$ cat src/rtl/rv32i_mem_arbiter.sv
// Unified-memory arbiter for the 3-stage RV32I core: LSU has priority over fetch,
// one outstanding transaction, store lane steering, load extraction and a response timeout.
module rv32i_mem_arbiter #(
  parameter int ADDR_W  = 32,
  parameter int TIMEOUT = 64,
  parameter int CNT_W   = 7
) (
  input  logic              clk,
  input  logic              rst,
  input  logic              if_req,
  input  logic [ADDR_W-1:0] if_addr,
  output logic              if_gnt,
  output logic              if_rvalid,
  output logic [31:0]       if_rdata,
  output logic              if_err,
  input  logic              lsu_req,
  input  logic              lsu_we,
  input  logic [2:0]        lsu_funct3,
  input  logic [ADDR_W-1:0] lsu_addr,
  input  logic [31:0]       lsu_wdata,
  output logic              lsu_gnt,
  output logic              lsu_rvalid,
  output logic [31:0]       lsu_rdata,
  output logic              lsu_err,
  output logic              mem_req,
  output logic              mem_we,
  output logic [3:0]        mem_be,
  output logic [ADDR_W-1:0] mem_addr,
  output logic [31:0]       mem_wdata,
  input  logic              mem_gnt,
  input  logic              mem_rvalid,
  input  logic [31:0]       mem_rdata
);

  // state    | meaning
  // IDLE     | arbitrate; drive memory request from the winner
  // WAIT_IF  | fetch granted, waiting for instruction word or timeout
  // WAIT_LSU | load/store granted, waiting for data/ack or timeout
  typedef enum logic [1:0] {IDLE, WAIT_IF, WAIT_LSU} state_t;

  localparam logic [CNT_W-1:0] TO_LAST = CNT_W'(TIMEOUT - 1);

  state_t           state, state_nx;
  logic [CNT_W-1:0] cnt, cnt_nx;
  logic             grant_lsu;
  logic             lat_we;
  logic [2:0]       lat_funct3;
  logic [1:0]       lat_off;

  logic             lsu_misalign, lsu_illegal;
  logic [1:0]       lsu_off;
  logic [3:0]       st_be;
  logic [31:0]      st_wdata;
  logic [7:0]       ld_byte;
  logic [15:0]      ld_half;
  logic [31:0]      ld_data;

  assign lsu_off = lsu_addr[1:0];

  always_comb begin
    lsu_misalign = 1'b0;
    lsu_illegal  = 1'b0;
    case (lsu_funct3[1:0])
      2'b01:   lsu_misalign = lsu_off[0];
      2'b10:   lsu_misalign = (lsu_off != 2'b00);
      default: lsu_misalign = 1'b0;
    endcase
    if (lsu_we) lsu_illegal = (lsu_funct3 >= 3'd3);
    else        lsu_illegal = (lsu_funct3 == 3'd3) || (lsu_funct3 == 3'd6) || (lsu_funct3 == 3'd7);
  end

  // Store data is replicated across lanes so the memory only needs byte enables.
  always_comb begin
    st_be    = 4'hF;
    st_wdata = lsu_wdata;
    case (lsu_funct3[1:0])
      2'b00: begin
        st_be    = 4'b0001 << lsu_off;
        st_wdata = {4{lsu_wdata[7:0]}};
      end
      2'b01: begin
        st_be    = 4'b0011 << lsu_off;
        st_wdata = {2{lsu_wdata[15:0]}};
      end
      default: begin
        st_be    = 4'hF;
        st_wdata = lsu_wdata;
      end
    endcase
  end

  always_comb begin
    ld_byte = mem_rdata[{lat_off, 3'b000} +: 8];
    ld_half = lat_off[1] ? mem_rdata[31:16] : mem_rdata[15:0];
    case (lat_funct3)
      3'd0:    ld_data = {{24{ld_byte[7]}}, ld_byte};
      3'd4:    ld_data = {24'h0, ld_byte};
      3'd1:    ld_data = {{16{ld_half[15]}}, ld_half};
      3'd5:    ld_data = {16'h0, ld_half};
      default: ld_data = mem_rdata;
    endcase
  end

  always_comb begin
    state_nx   = state;
    cnt_nx     = cnt;
    grant_lsu  = 1'b0;
    if_gnt     = 1'b0;
    if_rvalid  = 1'b0;
    if_rdata   = '0;
    if_err     = 1'b0;
    lsu_gnt    = 1'b0;
    lsu_rvalid = 1'b0;
    lsu_rdata  = '0;
    lsu_err    = 1'b0;
    mem_req    = 1'b0;
    mem_we     = 1'b0;
    mem_be     = 4'h0;
    mem_addr   = '0;
    mem_wdata  = '0;
    // Outputs are held quiet while reset is asserted, even in IDLE with live requests.
    if (!rst) begin
      case (state)
        IDLE: begin
          cnt_nx = '0;
          if (lsu_req) begin
            if (lsu_misalign || lsu_illegal) begin
              lsu_gnt = 1'b1;
              lsu_err = 1'b1;
            end else begin
              mem_req   = 1'b1;
              mem_we    = lsu_we;
              mem_be    = lsu_we ? st_be : 4'hF;
              mem_addr  = {lsu_addr[ADDR_W-1:2], 2'b00};
              mem_wdata = lsu_we ? st_wdata : 32'h0;
              if (mem_gnt) begin
                lsu_gnt   = 1'b1;
                grant_lsu = 1'b1;
                state_nx  = WAIT_LSU;
              end
            end
          end else if (if_req) begin
            if (if_addr[1:0] != 2'b00) begin
              if_gnt = 1'b1;
              if_err = 1'b1;
            end else begin
              mem_req  = 1'b1;
              mem_be   = 4'hF;
              mem_addr = {if_addr[ADDR_W-1:2], 2'b00};
              if (mem_gnt) begin
                if_gnt   = 1'b1;
                state_nx = WAIT_IF;
              end
            end
          end
        end
        WAIT_IF: begin
          cnt_nx = cnt + CNT_W'(1);
          if (mem_rvalid) begin
            if_rvalid = 1'b1;
            if_rdata  = mem_rdata;
            state_nx  = IDLE;
          end else if (cnt == TO_LAST) begin
            if_err   = 1'b1;
            state_nx = IDLE;
          end
        end
        WAIT_LSU: begin
          cnt_nx = cnt + CNT_W'(1);
          if (mem_rvalid) begin
            lsu_rvalid = 1'b1;
            lsu_rdata  = lat_we ? 32'h0 : ld_data;
            state_nx   = IDLE;
          end else if (cnt == TO_LAST) begin
            lsu_err  = 1'b1;
            state_nx = IDLE;
          end
        end
        default: state_nx = IDLE;
      endcase
    end
  end

  always_ff @(posedge clk) begin
    if (rst) begin
      state      <= IDLE;
      cnt        <= '0;
      lat_we     <= 1'b0;
      lat_funct3 <= 3'd0;
      lat_off    <= 2'b00;
    end else begin
      state <= state_nx;
      cnt   <= cnt_nx;
      if (grant_lsu) begin
        lat_we     <= lsu_we;
        lat_funct3 <= lsu_funct3;
        lat_off    <= lsu_off;
      end
    end
  end

endmodule

$ cat config.mk
export PLATFORM = asap7
export DESIGN_NAME = rv32i_mem_arbiter
export DESIGN_NICKNAME = d
export VERILOG_FILES = /design/src/rtl/rv32i_mem_arbiter.sv
export SDC_FILE = /design/constraint.sdc
export NUM_CORES = 1
export LEC_CHECK = 0
export BUFFER_PORTS_ARGS = -buffer_cell BUFx2_ASAP7_75t_R
export CORE_MARGIN = 1
export CORE_UTILIZATION = 38
export CORNER = TC
export DETAILED_ROUTE_END_ITERATION = 12
export PLACE_DENSITY = 0.82
export SETUP_SLACK_MARGIN = 50.0
export SLEW_MARGIN = 0
export SYNTH_ARGS = -nofsm -noshare
export SYNTH_HDL_FRONTEND = slang
export SYNTH_SLANG_ARGS = --single-unit
$ cat constraint.sdc
# times in ps, capacitances in fF
create_clock -name clk -period 250 [get_ports clk]
set_input_delay 12.5 -clock clk [delete_from_list [all_inputs] [get_ports clk]]
set_output_delay 12.5 -clock clk [all_outputs]
set_load 2 [all_outputs]
==> results by group, run 1 <==
STA
  • Tmin final: 312.4 ps
  • Post-Route Skew: 2.245 ps
  • Finish-stage setup viols: 152
  • Max Freq: 3201 MHz
  • Rel. slew slack: 75.35%
  • Unrepaired setup endpoints after global routing: true
  • Min Hold Slack: 5.414 ps
  • Final hold vios: 0
  • Slew Viols, Final: 0
  • Tcrit/Tclk final: 125.0%
  • Final worst setup slack: -62.44 ps
  • Sum Neg Setup Slack: -5851 ps
  • Least-Margin Pin Slew: 78.87 ps

Yosys
  • Mean Syn Cell Area: 0.1007 µm²
  • Yosys cell types: 28
  • Mapped Cells: 441
  • Yosys reg bits: 15
  • Top cells by area, synth: AND2x2, OA21x2, DFFHQNx1, AO22x1, AO21x1
  • Largest area contributor in the netlist: AND2x2
  • XOR/XNOR Fraction of Synth Area: 0.7220%
  • Post-synth top area share: 27.96%
  • Warnings, synthesis: 1
  • Compound-Gate Fraction of Synth Area: 39.71%
  • Adder-cell area share of the yosys netlist: 0%
  • Synthesized cell area: 44.43 µm²
  • Largest family of logic cells by synthesized area: simple AND/OR/NAND/NOR gates
  • Simple-gate share of the synthesized area: 41.61%
  • Sequential area share after synthesis: 9.846%

Place
  • Port bufs: 275
  • Placed insts: 797
  • Hpwl dp: 1.377 mm
  • RD Place Congestion: 0.5905

Final layout
  • Final Net Count: 921
  • Commonest non-fill, non-tap cell in the layout: BUFx6f
  • Fillers: 384
  • Share of layout cells above drive strength 1: 79.92%
  • Commonest cells after routing, fill and taps aside: BUFx6f, BUFx2, AND2x4, BUFx3, OA21x2
  • Finished Layout Cells: 860
  • Area grow syn2layout: 106.5%
  • Number of diodes: 0

Global route
  • GRT overflow: 0
  • Vias in the first global route: 5849
  • First-pass GRT wire length: 3.171 mm
  • Pin count of the biggest net entering global routing: 34
  • Gr usage total: 15.01%

Detailed routing
  • WL per Instance: 2.794 µm
  • 1st-iter DRT viols: 102
  • DRC: 0
  • Routed Antenna Nets: 0
  • Via Count: 6263
  • Final WL: 2.403 mm
  • Drt first pass iters: 4
  • Via/cell ratio: 7.283

Status
  • Outcome: complete, but fails checks
  • Failing checks: negative setup slack

Critical path
  • Crit path required time: 238 ps
  • Critical path capture point type: primary output
  • Critical path class: reg2out
  • Worst R2R Path Depth: 10
  • Signal arrival time at the worst endpoint: 300 ps
  • Max FO, Critical Path: 8
  • CP startpoint kind: flip-flop

Power
  • Leak: 0.1414 µW
  • Power Density: 4437 nW/µm²
  • Worst vdd ir: 2.001 mV

Die
  • Initial Util: 39.26%
  • Die height: 12.81 µm
  • Core area: 113.2 µm²
  • I/O Pins: 278
  • Die Width: 12.81 µm
  • Die area: 164.1 µm²
  • Core Rows: 39

Clock tree
  • Clock Latency Late Sink: 50 ps
  • Worst-path clk slew: 20 ps
  • Sink Count: 15
  • H-tree level count: 1
  • CTS tree: built
  • Clock root buffer master: BUFx4
  • Num CTS Buffers: 3
  • Clock Tree Buf Depth: 2

Min path
  • Hold Crit Depth: 3
  • HP Class: in2reg

Run
  • Number of max-cap violations: 0
==> worst paths after layout <==
path	startpoint	endpoint	slack, ps
worst min-delay path	rst	cnt[0]$_SDFFE_PP0P_	5
worst max register to register	state[1]$_SDFFE_PP0P_	cnt[6]$_SDFFE_PP0P_	-40
worst min register to register	cnt[4]$_SDFFE_PP0P_	cnt[4]$_SDFFE_PP0P_	71
worst max-delay path	lat_off[1]$_SDFFE_PP0P_	lsu_rdata[20]	-62
==> power breakdown <==
group          total [µW]  internal [µW]  switching [µW]
clock                49.4           25.6            23.8
combinational         281            161             121
sequential           76.5           74.1            2.33
==> cell families after synthesis <==
group | count (synthesis)
buffers and inverters | 54
AND/OR/NAND/NOR | 209
AO/OA/AOI/OAI | 160
other | 1
XOR/XNOR | 2
flip-flops | 15
==> routing by layer <==
layer	global-route usage, %	up-vias	wire length (µm)
M1	-	2218	-
M2	27.41	3249	697
M3	31.07	680	1158
M4	9.521	116	411
M5	5.267	0	135
M6	0	0	0
M7	0	-	0
==> per-stage QoR <==
step | util [%] | power [µW] | instance area, µm² | setup WS [ps]
after CTS | 76.20 | 379.0 | 86.23 | -56.81
after global routing | 81.07 | 415.1 | 91.74 | -69.11
after detailed placement | 61.55 | 266.0 | 69.65 | -8.685
after floorplan | - | 194.2 | 47.18 | 6.185
after global placement | 61.55 | 263.5 | 69.65 | -3.726
final | 81.07 | 407.1 | 91.74 | -62.44
==> synthesized netlist by cell type <==
| library cell | n |
|---|---|
| AND2x2 | 142 |
| AND3x1 | 15 |
| AND4x2 | 2 |
| AO21x1 | 40 |
| AO221x1 | 1 |
| AO22x1 | 32 |
| AO32x1 | 5 |
| AO33x2 | 1 |
| AOI211x1 | 3 |
| AOI21x1 | 5 |
| BUFx2 | 33 |
| BUFx3 | 3 |
| BUFx6f | 1 |
| DFFHQNx1 | 15 |
| INVx1 | 17 |
| NAND2x1 | 11 |
| NOR2x1 | 16 |
| NOR3x1 | 1 |
| OA211x2 | 15 |
| OA21x2 | 54 |
| OA221x2 | 2 |
| OAI21x1 | 2 |
| OR2x2 | 13 |
| OR3x1 | 5 |
| OR4x1 | 3 |
| OR5x1 | 1 |
| TIELOx1 | 1 |
| XNOR2x2 | 2 |
==> area by class of cell <==
cell class	instances	area [µm²]	area share (%)
Timing Repair Buffer	369	40.69	44.36
Clock buffer	4	0.3791	0.4132
Sequential cell	15	4.403	4.800
Multi-Input combinational cell	375	43.10	46.98
Inverter	17	0.8019	0.8741
Tap cell	78	2.274	2.479
Tie cell	2	0.08748	0.09536
==> timing repair <==
action	4_1_cts	5_1_grt
pin swaps	45	43
hold buffers	5	0
resized for setup	356	82
setup buffers	27	15
hold endpoints to repair	5	0
gates cloned	11	1
setup endpoints to repair	150	153
==> critical path, stage by stage (launching register included) <==
cell      delay (ps)
DFFHQNx1          65
BUFx3             28
AND2x4            18
AOI21x1           19
AOI21x1           18
OA211x2           48
OA21x2            32
BUFx6f            18
==> sequential cells by signal, indices dropped and copies added, names as in the netlist <==
name,count
lat_off,2
lat_funct3,3
state,2
lat_we,1
cnt,7
Note: power is estimated with default switching activity, not from simulation.
==> run 2: changes to the inputs <==
--- a/config.mk
+++ b/config.mk
@@ -7,10 +7,10 @@
 export LEC_CHECK = 0
 export BUFFER_PORTS_ARGS = -buffer_cell BUFx2_ASAP7_75t_R
 export CORE_MARGIN = 1
-export CORE_UTILIZATION = 38
+export CORE_UTILIZATION = 33
 export CORNER = TC
 export DETAILED_ROUTE_END_ITERATION = 12
-export PLACE_DENSITY = 0.82
+export PLACE_DENSITY = 0.74
 export SETUP_SLACK_MARGIN = 50.0
 export SLEW_MARGIN = 0
 export SYNTH_ARGS = -nofsm -noshare
==> results by group, run 2 (synthesized netlist as in run 1, its figures left out) <==
Die
  • Die area: 185.0 µm²
  • I/O Pins: 278
  • Core Rows: 42
  • Die Width: 13.60 µm
  • Core area: 131.0 µm²
  • Die height: 13.60 µm
  • Initial Util: 33.90%

Clock tree
  • H-tree level count: 1
  • Worst-path clk slew: 19 ps
  • Num CTS Buffers: 3
  • Clock root buffer master: BUFx4
  • CTS tree: built
  • Sink Count: 15
  • Clock Tree Buf Depth: 2
  • Clock Latency Late Sink: 50 ps

Final layout
  • Largest regs: cnt x7, lat_funct3 x3
  • Top reg by flops: cnt
  • Core Util, Final: 68.35%
  • Commonest non-fill, non-tap cell in the layout: BUFx2
  • Number of diodes: 0
  • Share of layout cells above drive strength 1: 78.54%
  • Max reg flops: 7
  • Commonest cells after routing, fill and taps aside: BUFx2, BUFx6f, AND2x4, BUFx3, OA21x2
  • Final Net Count: 908
  • Area grow syn2layout: 101.6%

Global route
  • Pin count of the biggest net entering global routing: 34
  • Vias in the first global route: 5629
  • Gr usage total: 11.63%
  • First-pass GRT wire length: 2.758 mm
  • GRT overflow: 0

Power
  • Total power: 396.8 µW
  • Worst vdd ir: 2.197 mV
  • Sw power: 133.8 µW
  • Power share of the clock group: 15.4%
  • Seq pwr share: 19.2%
  • Leak: 0.1352 µW
  • Power Density: 4430 nW/µm²
  • Switching share of power: 33.73%
  • Logic gate share of total power: 65.4%
  • Internal power: 262.8 µW

Detailed routing
  • Drt first pass iters: 5
  • DRC: 0
  • Via/cell ratio: 6.681
  • Routed Antenna Nets: 0
  • Via Count: 5699
  • Final WL: 1.924 mm
  • WL per Instance: 2.256 µm
  • 1st-iter DRT viols: 96

STA
  • Tcrit/Tclk final: 123.4%
  • Final worst setup slack: -58.61 ps
  • Finish-stage setup viols: 143
  • Slew Viols, Final: 0
  • Least-Margin Pin Slew: 66.65 ps
  • Final hold vios: 0
  • Post-Route Skew: 2.057 ps
  • Tmin final: 308.6 ps
  • Unrepaired setup endpoints after global routing: true
  • Max Freq: 3240 MHz
  • Rel. slew slack: 79.17%

Critical path
  • Critical path capture point type: primary output
  • Signal arrival time at the worst endpoint: 296 ps
  • WP buf/inv: 3
  • Family with the most delay on the worst path: buffers and inverters
  • Worst path most repeated cell: AOI211x1
  • CP startpoint kind: flip-flop
  • Crit path required time: 238 ps
  • Slowest CP cell: DFFHQNx1
  • Critical path class: reg2out
  • Worst-path cell chain: INVx1 > BUFx3 > AOI211x1 > AOI211x1 > OR2x2 > OA21x2 > BUFx2
  • Worst path max stage delay: 62 ps
  • Max FO, Critical Path: 8

Place
  • RD Place Congestion: 0.5915
  • Minimum setup slack after placement: -11.75 ps
  • Port bufs: 275
  • Hpwl dp: 1.356 mm

Run
  • Number of max-cap violations: 0

Status
  • Failing checks: negative setup slack
  • Outcome: complete, but fails checks

Min path
  • HP Class: in2reg
-- run 2: changes by cell type in the layout (fill, tap and decap cells not counted), sizes merged --
cell / delta
BUF: -13
-- run 2: cell type report --
class	instances	area, µm²
Clock buffer	4	0.5103
Timing Repair Buffer	356	38.32
Multi-Input combinational cell	375	43.04
Tie cell	2	0.08748
Sequential cell	15	4.374
Inverter	17	0.7873
Tap cell	84	2.449
Fill cell	578	41.48
-- run 2: worst min-delay path: stages --
cell and delay, ps:
BUFx2 18, BUFx2 19, AO21x1 20
-- run 2: stage by stage --
step,hold slack [ps],cell area (µm²),cells,setup TNS [ps]
6_report,6.054,89.56,853,-4461
5_1_grt,5.792,89.56,853,-5475
4_1_cts,4.943,86.50,849,-4094
3_5_place_dp,38.86,70.12,807,-147.6
3_3_place_gp,38.97,70.12,807,-68.24
2_1_floorplan,9.664,47.18,442,0
-- run 2: repair_timing --
action,in CTS,in global routing
pin swaps,61,38
hold endpoints to repair,4,0
endpoints found under the setup margin,152,153
setup buffers,22,4
resized for setup,365,51
hold buffers,5,0
gates cloned,11,0
-- run 2: power by group through the flow --
stage               sequential [µW]  combinational [µW]  clock [µW]
floorplan                      78.4                 116           0
CTS                            76.0                 248        61.8
global route                   76.0                 269        64.2
global placement               79.0                 184           0
detailed placement             79.1                 187           0
finish                         76.0                 259        61.3
-- run 2: final timing paths --
check | slack (ps) | start | endpoint | depth (start not counted)
worst max-delay path | -59 | lat_off[1]$_SDFFE_PP0P_ | lsu_rdata[9] | 7
worst min-delay path | 6 | lsu_addr[0] | lat_off[0]$_SDFFE_PP0P_ | 3
worst max register to register | -25 | state[0]$_SDFFE_PP0P_ | lat_funct3[1]$_SDFFE_PP0P_ | 10
worst min register to register | 70 | cnt[5]$_SDFFE_PP0P_ | cnt[5]$_SDFFE_PP0P_ | 2
-- run 2: per-layer routing --
layer,wire length (µm),share of wire (%),up-vias,track usage (%)
M3,917,48,476,24.18
M6,0,0,0,0
M1,-,-,2192,-
M4,309,16,103,7.251
M7,0,0,-,0
M5,98,5.1,0,3.537
M2,599,31,2928,21.72
==> run 3: changes to the inputs <==
--- a/config.mk
+++ b/config.mk
@@ -5,12 +5,13 @@
 export SDC_FILE = /design/constraint.sdc
 export NUM_CORES = 1
 export LEC_CHECK = 0
+export ABC_AREA = 1
 export BUFFER_PORTS_ARGS = -buffer_cell BUFx2_ASAP7_75t_R
 export CORE_MARGIN = 1
 export CORE_UTILIZATION = 33
 export CORNER = TC
 export DETAILED_ROUTE_END_ITERATION = 12
-export PLACE_DENSITY = 0.74
+export PLACE_DENSITY = 0.71
 export SETUP_SLACK_MARGIN = 50.0
 export SLEW_MARGIN = 0
 export SYNTH_ARGS = -nofsm -noshare
==> results by group, run 3 <==
Final layout
  • Max reg flops: 7
  • Largest regs: cnt x7, lat_funct3 x3
  • Share of layout cells above drive strength 1: 65.19%
  • Finished Layout Cells: 951
  • Area grow syn2layout: 79.36%
  • Final Net Count: 998
  • Sequential cell area: 4.389 µm²
  • Top reg by flops: cnt
  • Number of diodes: 0
  • Area of the multi-input gates: 45.68 µm²
  • Commonest cells after routing, fill and taps aside: BUFx2, BUFx6f, BUFx3, OA21x2, AND3x1
  • Commonest non-fill, non-tap cell in the layout: BUFx2
  • Final Cell Area: 93.65 µm²
  • Fillers: 766

Place
  • RD Place Congestion: 0.5771
  • Hpwl dp: 1.439 mm
  • Port bufs: 275
  • Placed insts: 890
  • Placed instance area: 76.36 µm²
  • Minimum setup slack after placement: -13.08 ps

Power
  • Power Density: 4231 nW/µm²
  • Sw power: 152.4 µW
  • Switching share of power: 38.46%
  • Leak: 0.1320 µW
  • Worst vdd ir: 1.727 mV
  • Internal power: 243.7 µW
  • Seq pwr share: 19.2%
  • Power share of the clock group: 12.0%
  • Total power: 396.3 µW
  • Logic gate share of total power: 68.8%

Critical path
  • CP startpoint kind: flip-flop
  • Worst Setup SP: lat_off[1]$_SDFFE_PP0P_
  • Critical path class: reg2out
  • Crit path required time: 238 ps
  • Signal arrival time at the worst endpoint: 290 ps
  • Max FO, Critical Path: 5
  • Worst reg2reg path startpoint: state[1]$_SDFFE_PP0P_
  • Critical path capture point type: primary output

Detailed routing
  • Via Count: 6221
  • 1st-iter DRT viols: 155
  • WL per Instance: 2.095 µm
  • Via/cell ratio: 6.542
  • Routed length on M3: 932 µm
  • Drt first pass iters: 4
  • WL M2: 664 µm
  • M4 Wirelength: 316 µm
  • DRC: 0
  • Final WL: 1.992 mm
  • Routed Antenna Nets: 0

Clock tree
  • Clock Tree Buf Depth: 2
  • Num CTS Buffers: 3
  • Clock Latency Late Sink: 49 ps
  • H-tree level count: 1
  • Sink Count: 15
  • Clock root buffer master: BUFx4
  • Worst-path clk slew: 18 ps
  • CTS tree: built

STA
  • Tmin final: 302.2 ps
  • Unrepaired setup endpoints after global routing: true
  • Finish-stage setup viols: 145
  • Slew Viols, Final: 0
  • Max Freq: 3309 MHz
  • Final hold vios: 0
  • Tcrit/Tclk final: 120.9%
  • Post-Route Skew: 1.789 ps
  • Least-Margin Pin Slew: 132.8 ps
  • Rel. slew slack: 58.49%
  • Final worst setup slack: -52.20 ps

Yosys
  • Yosys cell types: 30
  • Mapped Cells: 534
  • Adder-cell area share of the yosys netlist: 0%
  • Post-synth top area share: 14.66%
  • Yosys reg bits: 15
  • XOR/XNOR Fraction of Synth Area: 0.3072%
  • Most common cell in the synthesized netlist: AND2x2
  • Largest family of logic cells by synthesized area: simple AND/OR/NAND/NOR gates
  • Simple-gate share of the synthesized area: 42.28%
  • Commonest cells post-synth: AND2x2, OA21x2, AND3x1, AOI21x1, NAND2x1
  • Top_reg_cell synth: DFFHQNx1
  • Mean Syn Cell Area: 0.09777 µm²
  • Top cells by area, synth: OA21x2, AND2x2, AND3x1, AOI21x1, DFFHQNx1
  • Sequential area share after synthesis: 8.378%
  • Warnings, synthesis: 1
  • Largest area contributor in the netlist: OA21x2
  • Synthesized cell area: 52.21 µm²
  • Asr flop ratio synth: 0%
  • Compound-Gate Fraction of Synth Area: 37.73%

Min path
  • HP Class: in2reg
  • Min-Delay Startpoint: rst

Run
  • Number of max-cap violations: 0

Die
  • Die area: 212.5 µm²
  • Core area: 155.6 µm²
  • Core Rows: 46
  • Initial Util: 33.56%
  • Die Width: 14.58 µm
  • I/O Pins: 278
  • Die height: 14.58 µm

Global route
  • GRT overflow: 0
  • Gr usage total: 10.49%
  • Pin count of the biggest net entering global routing: 36
  • First-pass GRT wire length: 2.935 mm
  • Vias in the first global route: 5867

Status
  • Failing checks: negative setup slack
  • Outcome: complete, but fails checks
## run 3: layer usage
| metal | vias to the layer above | global-route usage (%) | part of all wire, % |
|---|---|---|---|
| M1 | 2441 | - | - |
| M2 | 3167 | 21.04 | 33 |
| M3 | 506 | 20.96 | 47 |
| M4 | 107 | 6.431 | 16 |
| M5 | 0 | 2.670 | 3.9 |
| M6 | 0 | 0 | 0 |
| M7 | - | 0 | 0 |
## run 3: final cells by class
class / count / share of cell area (%)
repair buffers: 366 / 40.82
well taps: 92 / 2.865
multi-input cells: 430 / 48.78
inverters: 42 / 2.351
clock buffers: 4 / 0.4048
tie cells: 2 / 0.09341
flip-flops and latches: 15 / 4.686
## run 3: per-stage QoR
step	setup TNS (ps)	util, %	hold slack, ps
after floorplan	-86.13	-	22.50
after global placement	-99.06	49.07	51.34
after detailed placement	-173.0	49.07	51.37
after CTS	-4649	58.29	1.860
after global routing	-6283	60.19	2.731
final	-5073	60.19	1.969
## run 3: worst max-delay path: stages (launching register included)
cell and delay [ps]:
DFFHQNx2 79, INVx8 12, OA21x2 23, OAI21x1 15, AOI21x1 22, NOR2x2 23
BUFx6f 26, AOI21x1 14, BUFx3 22
## run 3: kinds of logic after synthesis
| group | after synthesis |
|---|---|
| flops | 15 |
| compound gates | 185 |
| other cells | 1 |
| xor+xnor | 1 |
| simple gates | 244 |
| buf+inv | 88 |
## run 3: path summary, 6_finish.rpt
kind	slack, ps	endpoint	cells after the start
worst max-delay path	-52	lsu_rdata[19]	8
worst min-delay path	2	lat_off[1]$_SDFFE_PP0P_	3
worst max register to register	-21	state[0]$_SDFFE_PP0P_	11
worst min register to register	67	cnt[3]$_SDFFE_PP0P_	2
## run 3: repair_timing
action,CTS,global route
hold buffers,1,0
pin swaps,43,33
resized for setup,323,43
hold endpoints to repair,1,0
setup buffers,31,14
endpoints found under the setup margin,148,153
gates cloned,9,2
## run 3: power by group through the flow
stage                     sequential, µW  clock [µW]  combinational, µW
after floorplan                     77.9           0                140
after global placement              78.6           0                211
after detailed placement            78.7           0                212
after CTS                           76.0        47.8                259
after global routing                76.0        50.3                283
final                               76.0        47.6                273
